This design was run with a modified .lib file in place of the original IHP SG13G2 PDK's. Gate delays, capacitances and power were changed (see the excerpt below), so these are not the results of the original IHP SG13G2. The PDK's .lef, .gds and wire RC files are unchanged.

$ cat src/rtl/breakpoint_controller.sv
// Breakpoint responder for the (instance_id, stmt_id) trace stream: stalls on a
// table match or in single-step mode and holds the event until the debugger resumes.
module breakpoint_controller #(
   parameter int unsigned NUM_BP     = 4,
   parameter int unsigned ID_WIDTH   = 32,
   parameter int unsigned STMT_WIDTH = 32,
   parameter int unsigned CNT_WIDTH  = 16
) (
   input  logic                  clk,
   input  logic                  rst,
   input  logic                  trace_valid,
   output logic                  trace_ready,
   input  logic [ID_WIDTH-1:0]   trace_instance_id,
   input  logic [STMT_WIDTH-1:0] trace_stmt_id,
   input  logic                  cfg_we,
   input  logic [3:0]            cfg_index,
   input  logic                  cfg_enable,
   input  logic                  cfg_any_inst,
   input  logic [ID_WIDTH-1:0]   cfg_instance_id,
   input  logic [STMT_WIDTH-1:0] cfg_stmt_id,
   input  logic                  step_en,
   input  logic                  resume,
   output logic                  halted,
   output logic [4:0]            hit_index,
   output logic [ID_WIDTH-1:0]   hit_instance_id,
   output logic [STMT_WIDTH-1:0] hit_stmt_id,
   output logic [CNT_WIDTH-1:0]  hit_count
);

   typedef enum logic [1:0] {
      ST_RUN     = 2'd0,
      ST_HALTED  = 2'd1,
      ST_RELEASE = 2'd2
   } state_e;

   state_e                state_q;
   logic                  en_q   [NUM_BP];
   logic                  any_q  [NUM_BP];
   logic [ID_WIDTH-1:0]   inst_q [NUM_BP];
   logic [STMT_WIDTH-1:0] stmt_q [NUM_BP];

   logic                  halted_q;
   logic [4:0]            hit_index_q;
   logic [ID_WIDTH-1:0]   hit_inst_q;
   logic [STMT_WIDTH-1:0] hit_stmt_q;
   logic [CNT_WIDTH-1:0]  hit_count_q;

   logic       match_found;
   logic [4:0] match_idx;
   logic       halt_req;

   // Priority match against the current table; descending scan lets the lowest index win.
   always_comb begin
      match_found = 1'b0;
      match_idx   = 5'd0;
      for (int i = int'(NUM_BP) - 1; i >= 0; i--) begin
         if (en_q[i] && (stmt_q[i] == trace_stmt_id) &&
             (any_q[i] || (inst_q[i] == trace_instance_id))) begin
            match_found = 1'b1;
            match_idx   = 5'(i);
         end
      end
   end

   always_comb begin
      halt_req    = 1'b0;
      trace_ready = 1'b0;
      case (state_q)
         ST_RUN: begin
            halt_req    = trace_valid && (match_found || step_en);
            trace_ready = !halt_req;
         end
         ST_HALTED:  trace_ready = 1'b0;
         ST_RELEASE: trace_ready = 1'b1;
         default:    trace_ready = 1'b0;
      endcase
   end

   always_ff @(posedge clk) begin
      if (rst) begin
         state_q     <= ST_RUN;
         halted_q    <= 1'b0;
         hit_index_q <= 5'd0;
         hit_inst_q  <= '0;
         hit_stmt_q  <= '0;
         hit_count_q <= '0;
         for (int i = 0; i < int'(NUM_BP); i++) begin
            en_q[i]   <= 1'b0;
            any_q[i]  <= 1'b0;
            inst_q[i] <= '0;
            stmt_q[i] <= '0;
         end
      end else begin
         // Out-of-range indices never compare equal, so such writes drop out.
         for (int i = 0; i < int'(NUM_BP); i++) begin
            if (cfg_we && (cfg_index == 4'(i))) begin
               en_q[i]   <= cfg_enable;
               any_q[i]  <= cfg_any_inst;
               inst_q[i] <= cfg_instance_id;
               stmt_q[i] <= cfg_stmt_id;
            end
         end
         case (state_q)
            ST_RUN: begin
               if (halt_req) begin
                  state_q     <= ST_HALTED;
                  halted_q    <= 1'b1;
                  hit_index_q <= match_found ? match_idx : 5'(NUM_BP);
                  hit_inst_q  <= trace_instance_id;
                  hit_stmt_q  <= trace_stmt_id;
                  if (hit_count_q != '1) hit_count_q <= hit_count_q + CNT_WIDTH'(1);
               end
            end
            ST_HALTED: begin
               if (resume) begin
                  state_q  <= ST_RELEASE;
                  halted_q <= 1'b0;
               end
            end
            ST_RELEASE: begin
               if (trace_valid) state_q <= ST_RUN;
            end
            default: state_q <= ST_RUN;
         endcase
      end
   end

   assign halted          = halted_q;
   assign hit_index       = hit_index_q;
   assign hit_instance_id = hit_inst_q;
   assign hit_stmt_id     = hit_stmt_q;
   assign hit_count       = hit_count_q;

endmodule

$ cat config.mk
export PLATFORM = ihp-sg13g2
export DESIGN_NAME = breakpoint_controller
export DESIGN_NICKNAME = d
export VERILOG_FILES = /design/src/rtl/breakpoint_controller.sv
export SDC_FILE = /design/constraint.sdc
export NUM_CORES = 1
export LEC_CHECK = 0
export ABC_CLOCK_PERIOD_IN_PS = 6150
export BUFFER_PORTS_ARGS = -buffer_cell sg13g2_buf_4
export CORE_ASPECT_RATIO = 1.25
export CORE_MARGIN = 20
export CORE_UTILIZATION = 60
export CTS_BUF_LIST = sg13g2_buf_4 sg13g2_buf_8 sg13g2_buf_16
export CTS_CLUSTER_SIZE = 6
export DETAILED_ROUTE_END_ITERATION = 8
export GPL_ROUTABILITY_DRIVEN = 0
export LIB_FILES = /design/modified/sg13g2_stdcell_typ_1p20V_25C.lib
export PLACE_DENSITY = 0.84
export SYNTH_ARGS = -nofsm -noshare
export SYNTH_HDL_FRONTEND = slang
export SYNTH_SLANG_ARGS = --single-unit
export TNS_END_PERCENT = 50
$ cat constraint.sdc
create_clock -name clk -period 6.15 [get_ports clk]
set_clock_uncertainty 0.2 [all_clocks]
set_input_delay 1.845 -clock clk [delete_from_list [all_inputs] [get_ports clk]]
set_output_delay 1.845 -clock clk [all_outputs]
set_load 0.02 [all_outputs]
$ cat ihp-sg13g2_excerpts/config.mk
# Some lines of ihp-sg13g2/config.mk
# The design's config.mk overrides what is set with ?=.
export DONT_USE_CELLS += \
sg13g2_lgcp_1 \
sg13g2_sighold \
sg13g2_slgcp_1 \
sg13g2_dfrbp_2
export IO_PLACER_V ?= Metal2
export IO_PLACER_H ?= Metal3
export MIN_ROUTING_LAYER    ?= Metal2
export MAX_ROUTING_LAYER    ?= Metal5
$ cat ihp-sg13g2_excerpts/tech.lef
# Some lines of ihp-sg13g2/lef/sg13g2_tech.lef
LAYER Metal2
  TYPE ROUTING ;
  DIRECTION VERTICAL ;
  PITCH 0.48 ;
  WIDTH 0.20 ;
END Metal2
LAYER Metal3
  TYPE ROUTING ;
  DIRECTION HORIZONTAL ;
  PITCH 0.42 ;
  WIDTH 0.20 ;
END Metal3
LAYER Metal4
  TYPE ROUTING ;
  DIRECTION VERTICAL ;
  PITCH 0.48 ;
  WIDTH 0.20 ;
END Metal4
LAYER Metal5
  TYPE ROUTING ;
  DIRECTION HORIZONTAL ;
  PITCH 0.42 ;
  WIDTH 0.20 ;
END Metal5
# Some lines of ihp-sg13g2/lef/sg13g2_stdcell.lef
SITE CoreSite
  CLASS CORE ;
  SIZE 0.48 BY 3.78 ;
END CoreSite
$ cat ihp-sg13g2_excerpts/setRC.tcl
# Some lines of ihp-sg13g2/setRC.tcl
# kohm/um and pF/um, for estimates until the routed wires are extracted.
set_layer_rc -layer Metal2 -resistance 2.53519E-03 -capacitance 1.69121E-04
set_layer_rc -layer Metal3 -resistance 1.54329E-03 -capacitance 1.82832E-04
set_layer_rc -layer Metal4 -resistance 6.31424E-04 -capacitance 1.66454E-04
set_layer_rc -layer Metal5 -resistance 6.84051E-04 -capacitance 8.57431E-05
set_wire_rc -signal -resistance 2.07259E-03 -capacitance 1.73072E-04
set_wire_rc -clock -resistance 2.48603E-03 -capacitance 1.44812E-04
$ cat ihp-sg13g2_excerpts/modified/cells.lib
/* modified .lib: these are not the original PDK's values */
/* Excerpt of the modified library that the flow read. Cells: for some kinds of gate, the type with
   the most total area after synthesis (run 1). Some cells of the worst setup path after synthesis
   (run 1) are included. Delay tables are given for some arcs of that path, cut to the rows and
   columns near its slews and loads. Where several tables fit an arc's edges, the slowest sets its
   delay; tables that set no delay on this path are left out. The other tables are samples, cut to
   their first index points. Other cells, attributes and tables are omitted. */
/* /design/modified/sg13g2_stdcell_typ_1p20V_25C.lib (modified) */
library (sg13g2_stdcell_typ_1p20V_25C) {
  delay_model : table_lookup;
  capacitive_load_unit (1,pf);
  leakage_power_unit : "1pW";
  time_unit : "1ns";
  voltage_unit : "1V";
  nom_voltage : 1.2;
  power_lut_template (POWER_7x7ds1) {
    variable_1 : input_transition_time;
    variable_2 : total_output_net_capacitance;
  }
  lu_table_template (TIMING_DELAY_7x7ds1) {
    variable_1 : input_net_transition;
    variable_2 : total_output_net_capacitance;
  }
  power_lut_template (passive_POWER_7x1ds1) {
    variable_1 : input_transition_time;
  }
  cell (sg13g2_a21oi_1) {
    area : 9.072;
    cell_leakage_power : 76.6996;
    pin (Y) {
      direction : "output";
      function : "!((A1*A2)+B1)";
    }
    pin (A1) {
      direction : "input";
      capacitance : 0.00364684;
      rise_capacitance : 0.00361296;
      fall_capacitance : 0.00368072;
    }
    pin (A2) {
      direction : "input";
      capacitance : 0.00368988;
      rise_capacitance : 0.00374594;
      fall_capacitance : 0.00363382;
    }
    pin (B1) {
      direction : "input";
      capacitance : 0.00348273;
      rise_capacitance : 0.00356805;
      fall_capacitance : 0.00339743;
    }
  }
  cell (sg13g2_a22oi_1) {
    area : 10.8486;
    pin (Y) {
      direction : "output";
      function : "!((A1*A2)+(B1*B2))";
      timing () {
        related_pin : "A2";
        timing_sense : negative_unate;
        timing_type : combinational;
        when : "(A1 * B1)";
        cell_fall (TIMING_DELAY_7x7ds1) {
          index_1 ("0.0186, 0.0966");
          index_2 ("0.001, 0.0234, 0.039");
          values ( \
            "0.0570911, 0.169155, 0.244916", \
            "0.0927139, 0.213207, 0.289442" \
          );
        }
      }
    }
    pin (A1) {
      direction : "input";
      capacitance : 0.00375537;
      rise_capacitance : 0.00372749;
      fall_capacitance : 0.00378325;
    }
    pin (A2) {
      direction : "input";
      capacitance : 0.00374578;
      rise_capacitance : 0.00380794;
      fall_capacitance : 0.00368364;
    }
    pin (B1) {
      direction : "input";
      capacitance : 0.00367582;
      rise_capacitance : 0.00384181;
      fall_capacitance : 0.00350985;
    }
    pin (B2) {
      direction : "input";
      capacitance : 0.00364862;
      rise_capacitance : 0.00372534;
      fall_capacitance : 0.00357192;
    }
  }
  cell (sg13g2_and4_1) {
    area : 14.5152;
    cell_leakage_power : 121.527;
    pin (X) {
      direction : "output";
      function : "(A*B*C*D)";
      timing () {
        related_pin : "D";
        timing_sense : positive_unate;
        timing_type : combinational;
        cell_rise (TIMING_DELAY_7x7ds1) {
          index_1 ("0.0966, 0.174");
          index_2 ("0.001, 0.0234");
          values ( \
            "0.19779, 0.296001", \
            "0.222013, 0.321458" \
          );
        }
      }
    }
    pin (A) {
      direction : "input";
      capacitance : 0.00239347;
      rise_capacitance : 0.00237996;
      fall_capacitance : 0.00240697;
    }
    pin (B) {
      direction : "input";
      capacitance : 0.00252075;
      rise_capacitance : 0.00255556;
      fall_capacitance : 0.00248592;
    }
    pin (C) {
      direction : "input";
      capacitance : 0.0025161;
      rise_capacitance : 0.00256032;
      fall_capacitance : 0.00247188;
    }
    pin (D) {
      direction : "input";
      capacitance : 0.00252414;
      rise_capacitance : 0.00257789;
      fall_capacitance : 0.00247038;
    }
  }
  cell (sg13g2_buf_2) {
    area : 9.072;
    pin (X) {
      direction : "output";
      function : "A";
      timing () {
        related_pin : "A";
        timing_sense : positive_unate;
        timing_type : combinational;
        cell_rise (TIMING_DELAY_7x7ds1) {
          index_1 ("0.0186, 0.0966");
          index_2 ("0.001, 0.0468, 0.078");
          values ( \
            "0.0678426, 0.152704, 0.20566", \
            "0.113145, 0.199315, 0.252212" \
          );
        }
      }
    }
    pin (A) {
      direction : "input";
      capacitance : 0.00301215;
      rise_capacitance : 0.00306245;
      fall_capacitance : 0.00296185;
    }
  }
  cell (sg13g2_buf_8) {
    area : 23.5872;
    cell_leakage_power : 505.664;
    pin (X) {
      direction : "output";
      function : "A";
    }
    pin (A) {
      direction : "input";
      capacitance : 0.00985065;
      rise_capacitance : 0.0100152;
      fall_capacitance : 0.00968613;
    }
  }
  cell (sg13g2_dfrbpq_1) {
    area : 48.9888;
    cell_leakage_power : 357.361;
    pin (Q) {
      direction : "output";
      function : "IQ";
      timing () {
        related_pin : "CLK";
        timing_sense : non_unate;
        timing_type : rising_edge;
        cell_rise (TIMING_DELAY_7x7ds1) {
          index_1 ("0.0186, 0.0966, 0.174");
          index_2 ("0.001, 0.0234, 0.039");
          values ( \
            "0.211021, 0.299101, 0.357577", \
            "0.261742, 0.350598, 0.409231", \
            "0.296395, 0.385088, 0.443706" \
          );
        }
      }
    }
    pin (CLK) {
      direction : "input";
      capacitance : 0.0034898;
      rise_capacitance : 0.00374138;
      fall_capacitance : 0.00319628;
      internal_power () {
        rise_power (passive_POWER_7x1ds1) {
          index_1 ("0.0186, 0.0966");
          values ( \
            "0.00894791, 0.00863501" \
          );
        }
      }
    }
    pin (D) {
      direction : "input";
      capacitance : 0.00178872;
      rise_capacitance : 0.00177601;
      fall_capacitance : 0.00180145;
    }
    pin (RESET_B) {
      direction : "input";
      capacitance : 0.00640919;
      rise_capacitance : 0.0064217;
      fall_capacitance : 0.00639876;
    }
    ff (IQ,IQN) {
      clear : "RESET_B'";
      clocked_on : "CLK";
      next_state : "D";
    }
  }
  cell (sg13g2_inv_1) {
    area : 5.4432;
    cell_leakage_power : 39.692;
    pin (Y) {
      direction : "output";
      function : "!(A)";
      timing () {
        related_pin : "A";
        timing_sense : negative_unate;
        timing_type : combinational;
        cell_rise (TIMING_DELAY_7x7ds1) {
          index_1 ("0.0186, 0.0966");
          index_2 ("0.001, 0.0234");
          values ( \
            "0.0156292, 0.0645216", \
            "0.0302734, 0.096808" \
          );
        }
      }
    }
    pin (A) {
      direction : "input";
      capacitance : 0.00309685;
      rise_capacitance : 0.00315274;
      fall_capacitance : 0.00304097;
    }
  }
  cell (sg13g2_mux2_1) {
    area : 18.144;
    cell_leakage_power : 201.998;
    pin (X) {
      direction : "output";
      function : "(!S*A0)+(S*A1)";
      timing () {
        related_pin : "A0";
        timing_sense : positive_unate;
        timing_type : combinational;
        cell_rise (TIMING_DELAY_7x7ds1) {
          index_1 ("0.0186, 0.0966, 0.174");
          index_2 ("0.001, 0.0234");
          values ( \
            "0.103424, 0.195873", \
            "0.149915, 0.242799", \
            "0.181552, 0.275605" \
          );
        }
      }
    }
    pin (A0) {
      direction : "input";
      capacitance : 0.00325324;
      rise_capacitance : 0.00330292;
      fall_capacitance : 0.00320355;
    }
    pin (A1) {
      direction : "input";
      capacitance : 0.00337499;
      rise_capacitance : 0.00342447;
      fall_capacitance : 0.00332551;
    }
    pin (S) {
      direction : "input";
      capacitance : 0.00590886;
      rise_capacitance : 0.00596301;
      fall_capacitance : 0.00585472;
    }
  }
  cell (sg13g2_nand2_1) {
    area : 7.2576;
    cell_leakage_power : 73.9335;
    pin (Y) {
      direction : "output";
      function : "!(A*B)";
      internal_power () {
        related_pin : "B";
        rise_power (POWER_7x7ds1) {
          index_1 ("0.0186, 0.0966");
          index_2 ("0.001, 0.0234, 0.039");
          values ( \
            "0.00178388, 0.0019188, 0.00189623", \
            "0.00164437, 0.00179431, 0.00179907" \
          );
        }
      }
    }
    pin (A) {
      direction : "input";
      capacitance : 0.00297251;
      rise_capacitance : 0.00301547;
      fall_capacitance : 0.00292955;
    }
    pin (B) {
      direction : "input";
      capacitance : 0.00306746;
      rise_capacitance : 0.00318891;
      fall_capacitance : 0.00294601;
    }
  }
  cell (sg13g2_nand3_1) {
    area : 9.072;
    pin (Y) {
      direction : "output";
      function : "!(A*B*C)";
      timing () {
        related_pin : "C";
        timing_sense : negative_unate;
        timing_type : combinational;
        cell_rise (TIMING_DELAY_7x7ds1) {
          index_1 ("0.0186, 0.0966, 0.174");
          index_2 ("0.001, 0.0234, 0.039");
          values ( \
            "0.0244815, 0.0747974, 0.108764", \
            "0.0481678, 0.108882, 0.143555", \
            "0.0618382, 0.136654, 0.174725" \
          );
        }
      }
    }
    pin (A) {
      direction : "input";
      capacitance : 0.00296616;
      rise_capacitance : 0.00300321;
      fall_capacitance : 0.00292911;
    }
    pin (B) {
      direction : "input";
      capacitance : 0.00309977;
      rise_capacitance : 0.00320836;
      fall_capacitance : 0.00299119;
    }
    pin (C) {
      direction : "input";
      capacitance : 0.00306855;
      rise_capacitance : 0.00319326;
      fall_capacitance : 0.00294383;
    }
  }
  cell (sg13g2_nor4_1) {
    area : 10.8864;
    cell_leakage_power : 74.8213;
    pin (Y) {
      direction : "output";
      function : "!(A+B+C+D)";
    }
    pin (A) {
      direction : "input";
      capacitance : 0.00388277;
      rise_capacitance : 0.00383812;
      fall_capacitance : 0.00392742;
    }
    pin (B) {
      direction : "input";
      capacitance : 0.0039039;
      rise_capacitance : 0.00389203;
      fall_capacitance : 0.00391576;
    }
    pin (C) {
      direction : "input";
      capacitance : 0.00386403;
      rise_capacitance : 0.00388202;
      fall_capacitance : 0.00384602;
    }
    pin (D) {
      direction : "input";
      capacitance : 0.00368237;
      rise_capacitance : 0.0038018;
      fall_capacitance : 0.00356295;
    }
  }
  cell (sg13g2_nor4_2) {
    area : 21.7728;
    pin (Y) {
      direction : "output";
      function : "!(A+B+C+D)";
      timing () {
        related_pin : "A";
        timing_sense : negative_unate;
        timing_type : combinational;
        cell_rise (TIMING_DELAY_7x7ds1) {
          index_1 ("0.0186, 0.0966, 0.174");
          index_2 ("0.001, 0.0468");
          values ( \
            "0.122324, 0.424725", \
            "0.150326, 0.453332", \
            "0.168645, 0.474819" \
          );
        }
      }
    }
    pin (A) {
      direction : "input";
      capacitance : 0.00748654;
      rise_capacitance : 0.00740006;
      fall_capacitance : 0.00757302;
    }
    pin (B) {
      direction : "input";
      capacitance : 0.00743231;
      rise_capacitance : 0.00740975;
      fall_capacitance : 0.00745485;
    }
    pin (C) {
      direction : "input";
      capacitance : 0.00737368;
      rise_capacitance : 0.0074102;
      fall_capacitance : 0.00733716;
    }
    pin (D) {
      direction : "input";
      capacitance : 0.00719416;
      rise_capacitance : 0.00743428;
      fall_capacitance : 0.00695404;
    }
  }
  cell (sg13g2_o21ai_1) {
    area : 9.072;
    cell_leakage_power : 91.1808;
    pin (Y) {
      direction : "output";
      function : "!((A1+A2)*B1)";
      timing () {
        related_pin : "A1";
        timing_sense : negative_unate;
        timing_type : combinational;
        cell_rise (TIMING_DELAY_7x7ds1) {
          index_1 ("0.0186, 0.0966, 0.174");
          index_2 ("0.001, 0.0234");
          values ( \
            "0.0882308, 0.295188", \
            "0.12586, 0.337962", \
            "0.150327, 0.37457" \
          );
        }
      }
      internal_power () {
        related_pin : "B1";
        rise_power (POWER_7x7ds1) {
          index_1 ("0.0186, 0.0966, 0.174");
          index_2 ("0.001, 0.0234");
          values ( \
            "0.0012946, 0.00168719", \
            "0.00117737, 0.00150676", \
            "0.00129071, 0.00139619" \
          );
        }
      }
    }
    pin (A1) {
      direction : "input";
      capacitance : 0.00370871;
      rise_capacitance : 0.0038106;
      fall_capacitance : 0.00360681;
    }
    pin (A2) {
      direction : "input";
      capacitance : 0.00367466;
      rise_capacitance : 0.00388029;
      fall_capacitance : 0.00346903;
    }
    pin (B1) {
      direction : "input";
      capacitance : 0.00353059;
      rise_capacitance : 0.00362958;
      fall_capacitance : 0.0034316;
    }
  }
  cell (sg13g2_or4_1) {
    area : 14.5152;
    cell_leakage_power : 109.216;
    pin (X) {
      direction : "output";
      function : "(A+B+C+D)";
      timing () {
        related_pin : "A";
        timing_sense : positive_unate;
        timing_type : combinational;
        cell_rise (TIMING_DELAY_7x7ds1) {
          index_1 ("0.0186, 0.0966, 0.174");
          index_2 ("0.001, 0.0234");
          values ( \
            "0.09457, 0.192067", \
            "0.154882, 0.252165", \
            "0.196559, 0.295571" \
          );
        }
      }
    }
    pin (A) {
      direction : "input";
      capacitance : 0.00344184;
      rise_capacitance : 0.00345936;
      fall_capacitance : 0.00342432;
    }
    pin (B) {
      direction : "input";
      capacitance : 0.00332121;
      rise_capacitance : 0.00336789;
      fall_capacitance : 0.00327454;
    }
    pin (C) {
      direction : "input";
      capacitance : 0.00327764;
      rise_capacitance : 0.00334544;
      fall_capacitance : 0.00320985;
    }
    pin (D) {
      direction : "input";
      capacitance : 0.00316845;
      rise_capacitance : 0.00330714;
      fall_capacitance : 0.00302975;
    }
  }
  cell (sg13g2_tiehi) {
    area : 7.2576;
    cell_leakage_power : 36.001;
    pin (L_HI) {
      direction : "output";
      function : "1";
    }
  }
  cell (sg13g2_xnor2_1) {
    area : 14.5152;
    cell_leakage_power : 144.128;
    pin (Y) {
      direction : "output";
      function : "!(A^B)";
      timing () {
        related_pin : "A";
        timing_sense : non_unate;
        timing_type : combinational;
        cell_rise (TIMING_DELAY_7x7ds1) {
          index_1 ("0.0186, 0.0966");
          index_2 ("0.001, 0.0234");
          values ( \
            "0.0402531, 0.137947", \
            "0.060634, 0.161751" \
          );
        }
      }
    }
    pin (A) {
      direction : "input";
      capacitance : 0.00635262;
      rise_capacitance : 0.00639013;
      fall_capacitance : 0.00631512;
    }
    pin (B) {
      direction : "input";
      capacitance : 0.00574979;
      rise_capacitance : 0.00577386;
      fall_capacitance : 0.00572572;
    }
  }
}
(results with the modified .lib)
# Use of the excerpt's cells after synthesis (run 1)
# synth_cells_by_type
cell_type	n	area_um2
dfrbpq_1	350	17146.1
nand2_1	536	3890.1
o21ai_1	336	3048.2
xnor2_1	160	2322.4
buf_8	46	1085.0
a21oi_1	77	698.5
nand3_1	75	680.4
buf_2	46	417.3
nor4_1	26	283.0
mux2_1	9	163.3
and4_1	9	130.6
nor4_2	5	108.9
inv_1	13	70.8
a22oi_1	2	21.7
or4_1	1	14.5
tiehi	1	7.3
types not in the excerpt (19)	341	3813.9
total	2033	33902.0

# Worst setup path after synthesis (run 1), arc by arc
# Ideal clock, no wire load.
# synth_launch
kind	input -> output
port_arrival_ns	1.8450
# synth_arcs
cell_type	arc	edges	in_slew_ns	fanout	output_load_pF	arc_delay_ns
buf_8	A to X	rise to rise	0.0000	6	0.0283	0.0696
nand2b_1	A_N to Y	rise to rise	0.0323	1	0.0032	0.0503
nand4_1	D to Y	rise to fall	0.0260	1	0.0076	0.1074
nor4_2	A to Y	fall to rise	0.0933	2	0.0058	0.1809
and4_1	D to X	rise to rise	0.1276	1	0.0038	0.2198
a22oi_1	A2 to Y	rise to fall	0.0502	4	0.0113	0.1248
nand3_1	C to Y	fall to rise	0.1128	1	0.0031	0.0569
buf_2	A to X	rise to rise	0.0395	2	0.0124	0.1012
buf_8	A to X	rise to rise	0.0458	10	0.0306	0.0976
buf_2	A to X	rise to rise	0.0361	10	0.0325	0.1366
a21oi_1	A1 to Y	rise to fall	0.0926	1	0.0200	0.1863
# synth_path_end
t_arrival_ns	3.1763
required_time_ns	4.1050
setup_slack_ns	0.9287

(results with the modified .lib)
==> impl_metrics.toml, run 1 <==
[power_and_ir_drop]
power.density_mw_per_mm2 = 139
vdd_drop_max_mv = 2.75
leakage_nw = 769
power_w = 0.00584

[routing]
vias = 16800
drc = 0
drt_first_iter_violations = 1578
wl_per_cell_um = 32.3
wirelength_mm = 86.0
antenna_left = 0
drt_first_pass_iters = 5
post_drt_via_cell_ratio = 6.31

[clocking]
clockBufferDepth = 3
cts-root-buf = "buf_8"
cts_buffers = 76
clk_pin_slew_worst_paths_ns = 0.03
cts_setup_buffers = 0
htree_levels = 4
cts.sinks = 350
cts_hold_buf = 0
tritoncts = "built"
insertion_delay_ns = 0.53
post_cts_resized = 0

[layout]
area_growth_pct = 24.0
drive_gt1_share_pct = 12.1
diodes = 0
postLayoutCellArea_mm2 = 0.0420
layout.nets = 2795

[floorplan]
tap_cells = 0
dieArea_mm2 = 0.0772
start_util_pct = 61.3
dieWidth_um = 253
num_rows = 69
chipHeight_um = 306
core_mm2 = 0.0553
ios = 227

[critical_path]
slowest_delay_ns = 0.40
crit_path_end_kind = "output port"
cp_top_family = "simple AND/OR/NAND/NOR gates"
rr_worst_depth = 13
r2r_end = "hit_stmt_id[14]"
cp.buffers_inverters = 2
crit-reg2reg-launch = "stmt_q[0][19]"
crit_path_cell_trace = "buf_4, xor2_1, nor4_1, nand3_1, nor3_2, a22oi_1, nand3_1, a21oi_1, buf_4"
crit_arrival_ns = 3.53
cp.required_ns = 4.11
r2r_setup_slack_ns = 2.61
crit_slowest_cell = "nor4_1"
crit_fanout = 5
critPathKind = "input port to output port"
crit_path_start_kind = "input port"

[hold_path]
hp-class = "flop to flop"
min_from = "halted"
worstHoldPathCells = 2
min_to = "halted"

[global_routing]
grt_pass1_vias = 15900
grt_use_total_pct = 14.4
antenna_found_initial = 0
grt_max_degree = 17
grt_first_pass_wirelength_mm = 125
grt_overflow = 0

[logic_synthesis]
synth_comb_area_leader = "simple AND/OR/NAND/NOR gates"
synthCells = 2033
ys.flop_type = "dfrbpq_1"
ys_types = 35
synth_top_cell_by_area = "dfrbpq_1"
ys_seq_area_share_pct = 50.6
synth_compound_area_share_pct = 11.5
syn_area_per_cell_um2 = 16.7
yosys_warnings = 1
synth-xor-area-share_pct = 10.6
yosysTopAreaCellShare_pct = 50.6
synthSimpleGateAreaFrac_pct = 18.9
ys_ff_latch = 350
synth.area.top_cells = "dfrbpq_1, nand2_1, o21ai_1"
synth_area_mm2 = 0.0339
synthMuxAreaShare_pct = 0.482

[sta]
post-route-min-period_ns = 5.58
worst_pin_slew_ns = 0.643
hold_violations = 0
setup_viol = 0
setup_slack_ns = 0.574
rsz0062_at_grt = "false"
slew_headroom_pct = 74.3
drv_fanout = 1
fmax_mhz = 179
drv_slew = 0
final_min_period_over_clock_period_pct = 90.7
tns_ns = 0

[job]
cap_violations = 0

[outcome]
failed_checks = "max-fanout violations"
status = "finished, violations left"

[placement]
dpl_worst_slack_ns = 0.643
dpl.hpwl_mm = 68.6
numPortBuffers = 224
placed_cell_area_mm2 = 0.0384
where the power goes:
part           total, W  switching, W  internal [W]
logic          0.000365      0.000236      0.000128
clock network   0.00291      0.000917       0.00200
registers       0.00256     0.0000216       0.00254
total           0.00584       0.00117       0.00466
synth_stat cells (9+ instances only):
| master | number |
|---|---|
| and4_1 | 9 |
| o21ai_1 | 336 |
| buf_4 | 31 |
| buf_8 | 46 |
| inv_1 | 13 |
| nand2b_1 | 13 |
| nor2_1 | 15 |
| a21oi_1 | 77 |
| nand4_1 | 52 |
| buf_2 | 46 |
| xnor2_1 | 160 |
| dfrbpq_1 | 350 |
| nand3_1 | 75 |
| mux2_1 | 9 |
| nor4_1 | 26 |
| xor2_1 | 88 |
| nor3_2 | 9 |
| nor2b_1 | 17 |
| nand2_1 | 536 |
| buf_1 | 87 |
area by class of cell:
class	instances	area, um2
Clock inverter	1	10.9
Multi-Input combinational cell	1457	14000
Clock buffer	81	3650
Tie cell	352	2550
Timing Repair Buffer	405	4570
Fill cell	2283	13300
Inverter	13	70.8
Sequential cell	350	17100
routing by layer:
metal   up-vias  global-route usage (%)  routed length [um]
Metal5        -                       0                 172
Metal3     1017                    18.1               30900
Metal1     7902                       -                   -
Metal2     7827                    39.7               45200
Metal4       33                    2.54                9750
sequential cells by signal, summed over array words and instances (netlist names):
signal           cells
hit_instance_id     32
halted               1
any_q                4
en_q                 4
inst_q             128
hit_stmt_id         32
state_q              2
stmt_q             128
hit_index            3
hit_count           16
worst max path at each step:
stage,cells after the start,startpoint,endpoint
after floorplan,11,trace_stmt_id[29],trace_ready
after global placement,9,trace_instance_id[0],trace_ready
after detailed placement,9,trace_stmt_id[19],trace_ready
after CTS,9,trace_instance_id[0],trace_ready
after global routing,9,trace_instance_id[0],trace_ready
final,9,trace_stmt_id[19],trace_ready
tightest hold or removal path, stage by stage, from the launching register on:
cell and delay [ns]:
dfrbpq_1 0.24, nand2_1 0.03, a21oi_1 0.06
per-stage QoR:
step	hold slack (ns)	std cells	util, %
2_1_floorplan	0.154	2383	-
3_5_place_dp	0.185	2577	69.4
6_report	0.191	2659	76.0
3_3_place_gp	0.169	2577	69.4
4_1_cts	0.197	2659	76.0
5_1_grt	0.213	2659	76.0
cell usage in the layout (no fill, tap or decap), types with 5 or more instances in the layout:
cell type and count:
nor4_1 26, nor3_1 7, nor2b_1 17, xnor2_1 160, a21o_1 7, and4_1 9
buf_1 181, inv_1 13, nor2_1 15, nand3_1 75, buf_4 224, nor4_2 5
dfrbpq_1 350, mux2_1 9, nand2b_1 13, tiehi 350, a21oi_1 77, o21ai_1 336
nand4_1 52, nor3_2 9, xor2_1 88, buf_16 80, nand2_1 536
kinds of logic (layout without fill, tap and decap cells):
kind of cell,count (synthesis),in the layout
AO/OA/AOI/OAI,424,424
XOR/XNOR,248,248
buffers and inverters,224,500
flip-flops,350,350
multiplexers,9,9
other,2,352
AND/OR/NAND/NOR,776,776
Note: power is estimated with default switching activity, not from simulation.
==> run 2, diff against run 1 <==
--- a/config.mk
+++ b/config.mk
@@ -15,7 +15,9 @@
 export DETAILED_ROUTE_END_ITERATION = 8
 export GPL_ROUTABILITY_DRIVEN = 0
 export LIB_FILES = /design/modified/sg13g2_stdcell_typ_1p20V_25C.lib
+export MAX_ROUTING_LAYER = Metal4
 export PLACE_DENSITY = 0.84
+export SKIP_CTS_REPAIR_TIMING = 1
 export SYNTH_ARGS = -nofsm -noshare
 export SYNTH_HDL_FRONTEND = slang
 export SYNTH_SLANG_ARGS = --single-unit
(results with the modified .lib)
==> run 2 against run 1 <==
  * The run still ends with max-fanout violations unresolved
  * Utilization unchanged
  * Final area unchanged
  * Count of clock-buffer cells in the layout did not move
  * Die area stayed put
  * Critical path depth unchanged
  * Largest cell class unchanged
==> impl_metrics.toml, run 2 (same netlist as run 1, synthesis figures left out) <==
[outcome]
status = "finished, violations left"
failed_checks = "max-fanout violations"

[sta]
post-route-min-period_ns = 5.56
fmax_mhz = 180
rsz0062_at_grt = "false"
setup_viol = 0
slew_headroom_pct = 73.7
drv_slew = 0
worst_pin_slew_ns = 0.658
final_min_period_over_clock_period_pct = 90.4
tns_ns = 0
hold_violations = 0
drv_fanout = 1

[critical_path]
critPathKind = "input port to output port"
slowest_delay_ns = 0.39
cp.required_ns = 4.11
crit-reg2reg-launch = "stmt_q[0][19]"
crit_slowest_cell = "nor4_1"
crit_arrival_ns = 3.51
crit_path_start_kind = "input port"
crit_fanout = 5
crit_path_end_kind = "output port"
crit_path_cell_trace = "buf_4, xor2_1, nor4_1, nand3_1, nor3_2, a22oi_1, nand3_1, a21oi_1, buf_4"
cp-startpoint = "trace_stmt_id[19]"

[global_routing]
grt_first_pass_wirelength_mm = 126
antenna_found_initial = 0
grt_overflow = 0
grt_use_total_pct = 20.0
grt_max_degree = 17
grt_pass1_vias = 16000

[floorplan]
tap_cells = 0
num_rows = 69
chipHeight_um = 306
ios = 227
dieArea_mm2 = 0.0772
start_util_pct = 61.3
core_mm2 = 0.0553
dieWidth_um = 253

[hold_path]
min_from = "halted"
hp-class = "flop to flop"

[clocking]
insertion_delay_ns = 0.53
cts_buffers = 76
tritoncts = "built"
cts.sinks = 350
clockBufferDepth = 3
clk_pin_slew_worst_paths_ns = 0.03
htree_levels = 4
cts-root-buf = "buf_8"

[layout]
layout.nets = 2795
mostFrequentLayoutCells = "nand2_1, dfrbpq_1, tiehi, o21ai_1, buf_4"
postLayoutCellArea_mm2 = 0.0420
diodes = 0
top_regs = "inst_q x128, stmt_q x128"
drive_gt1_share_pct = 12.1
final_common_cell = "nand2_1"
fin_util_pct = 76.0
area_growth_pct = 24.0

[power_and_ir_drop]
vdd_drop_max_mv = 2.74
power.density_mw_per_mm2 = 139
leakage_nw = 769
power_w = 0.00584

[job]
cap_violations = 0

[routing]
antenna_left = 0
vias = 16800
wirelength_mm = 86.2
wl_per_cell_um = 32.4
drt_first_iter_violations = 1593
drt_first_pass_iters = 5
post_drt_via_cell_ratio = 6.31
drc = 0

[placement]
numPortBuffers = 224
dpl.hpwl_mm = 68.6
placed_cell_area_mm2 = 0.0384
[run 2: cell counts in the layout (fill, tap and decap cells not counted)]
No cell type changed its count.
[run 2: cell type report]
| type | instances | area (um2) |
|---|---|---|
| inverter | 13 | 70.8 |
| sequential | 350 | 17100 |
| fill | 2283 | 13300 |
| clock buffer | 81 | 3650 |
| tie | 352 | 2550 |
| multi-input combinational | 1457 | 14000 |
| clock inverter | 1 | 10.9 |
| timing repair buffer | 405 | 4570 |
[run 2: metrics by stage]
step	cells	hold slack, ns	setup WS, ns
finish	2659	0.192	0.592
global route	2659	0.213	0.453
CTS	2659	0.197	0.616
detailed placement	2577	0.185	0.643
global placement	2577	0.169	0.665
floorplan	2383	0.154	0.929
[run 2: report_power, final]
| part | switching, W | internal (W) |
|---|---|---|
| logic | 0.000238 | 0.000128 |
| registers | 0.0000216 | 0.00254 |
| clock network | 0.000915 | 0.00200 |
| total | 0.00117 | 0.00466 |
[run 2: worst paths after layout]
kind         cells past startpoint               to  slack (ns)
max                              9      trace_ready        0.59
min                              2           halted        0.19
max reg2reg                     13  hit_stmt_id[14]        2.66
min reg2reg                      2           halted        0.19
[run 2: metal layers]
| layer | vias up | routed length (um) | GRT usage (%) |
|---|---|---|---|
| Metal5 | - | 0 | - |
| Metal4 | 0 | 9860 | 2.64 |
| Metal1 | 7906 | - | - |
| Metal3 | 971 | 31300 | 18.1 |
| Metal2 | 7894 | 45000 | 39.7 |
[run 2: worst max-delay path: cells and delay by family]
family | cells | cell delay, ns
xor gates and xnor gates | 1 | 0.08
and+or+nand+nor | 4 | 0.95
buffers and inverters | 2 | 0.26
AOI/OAI and AO/OA | 2 | 0.38
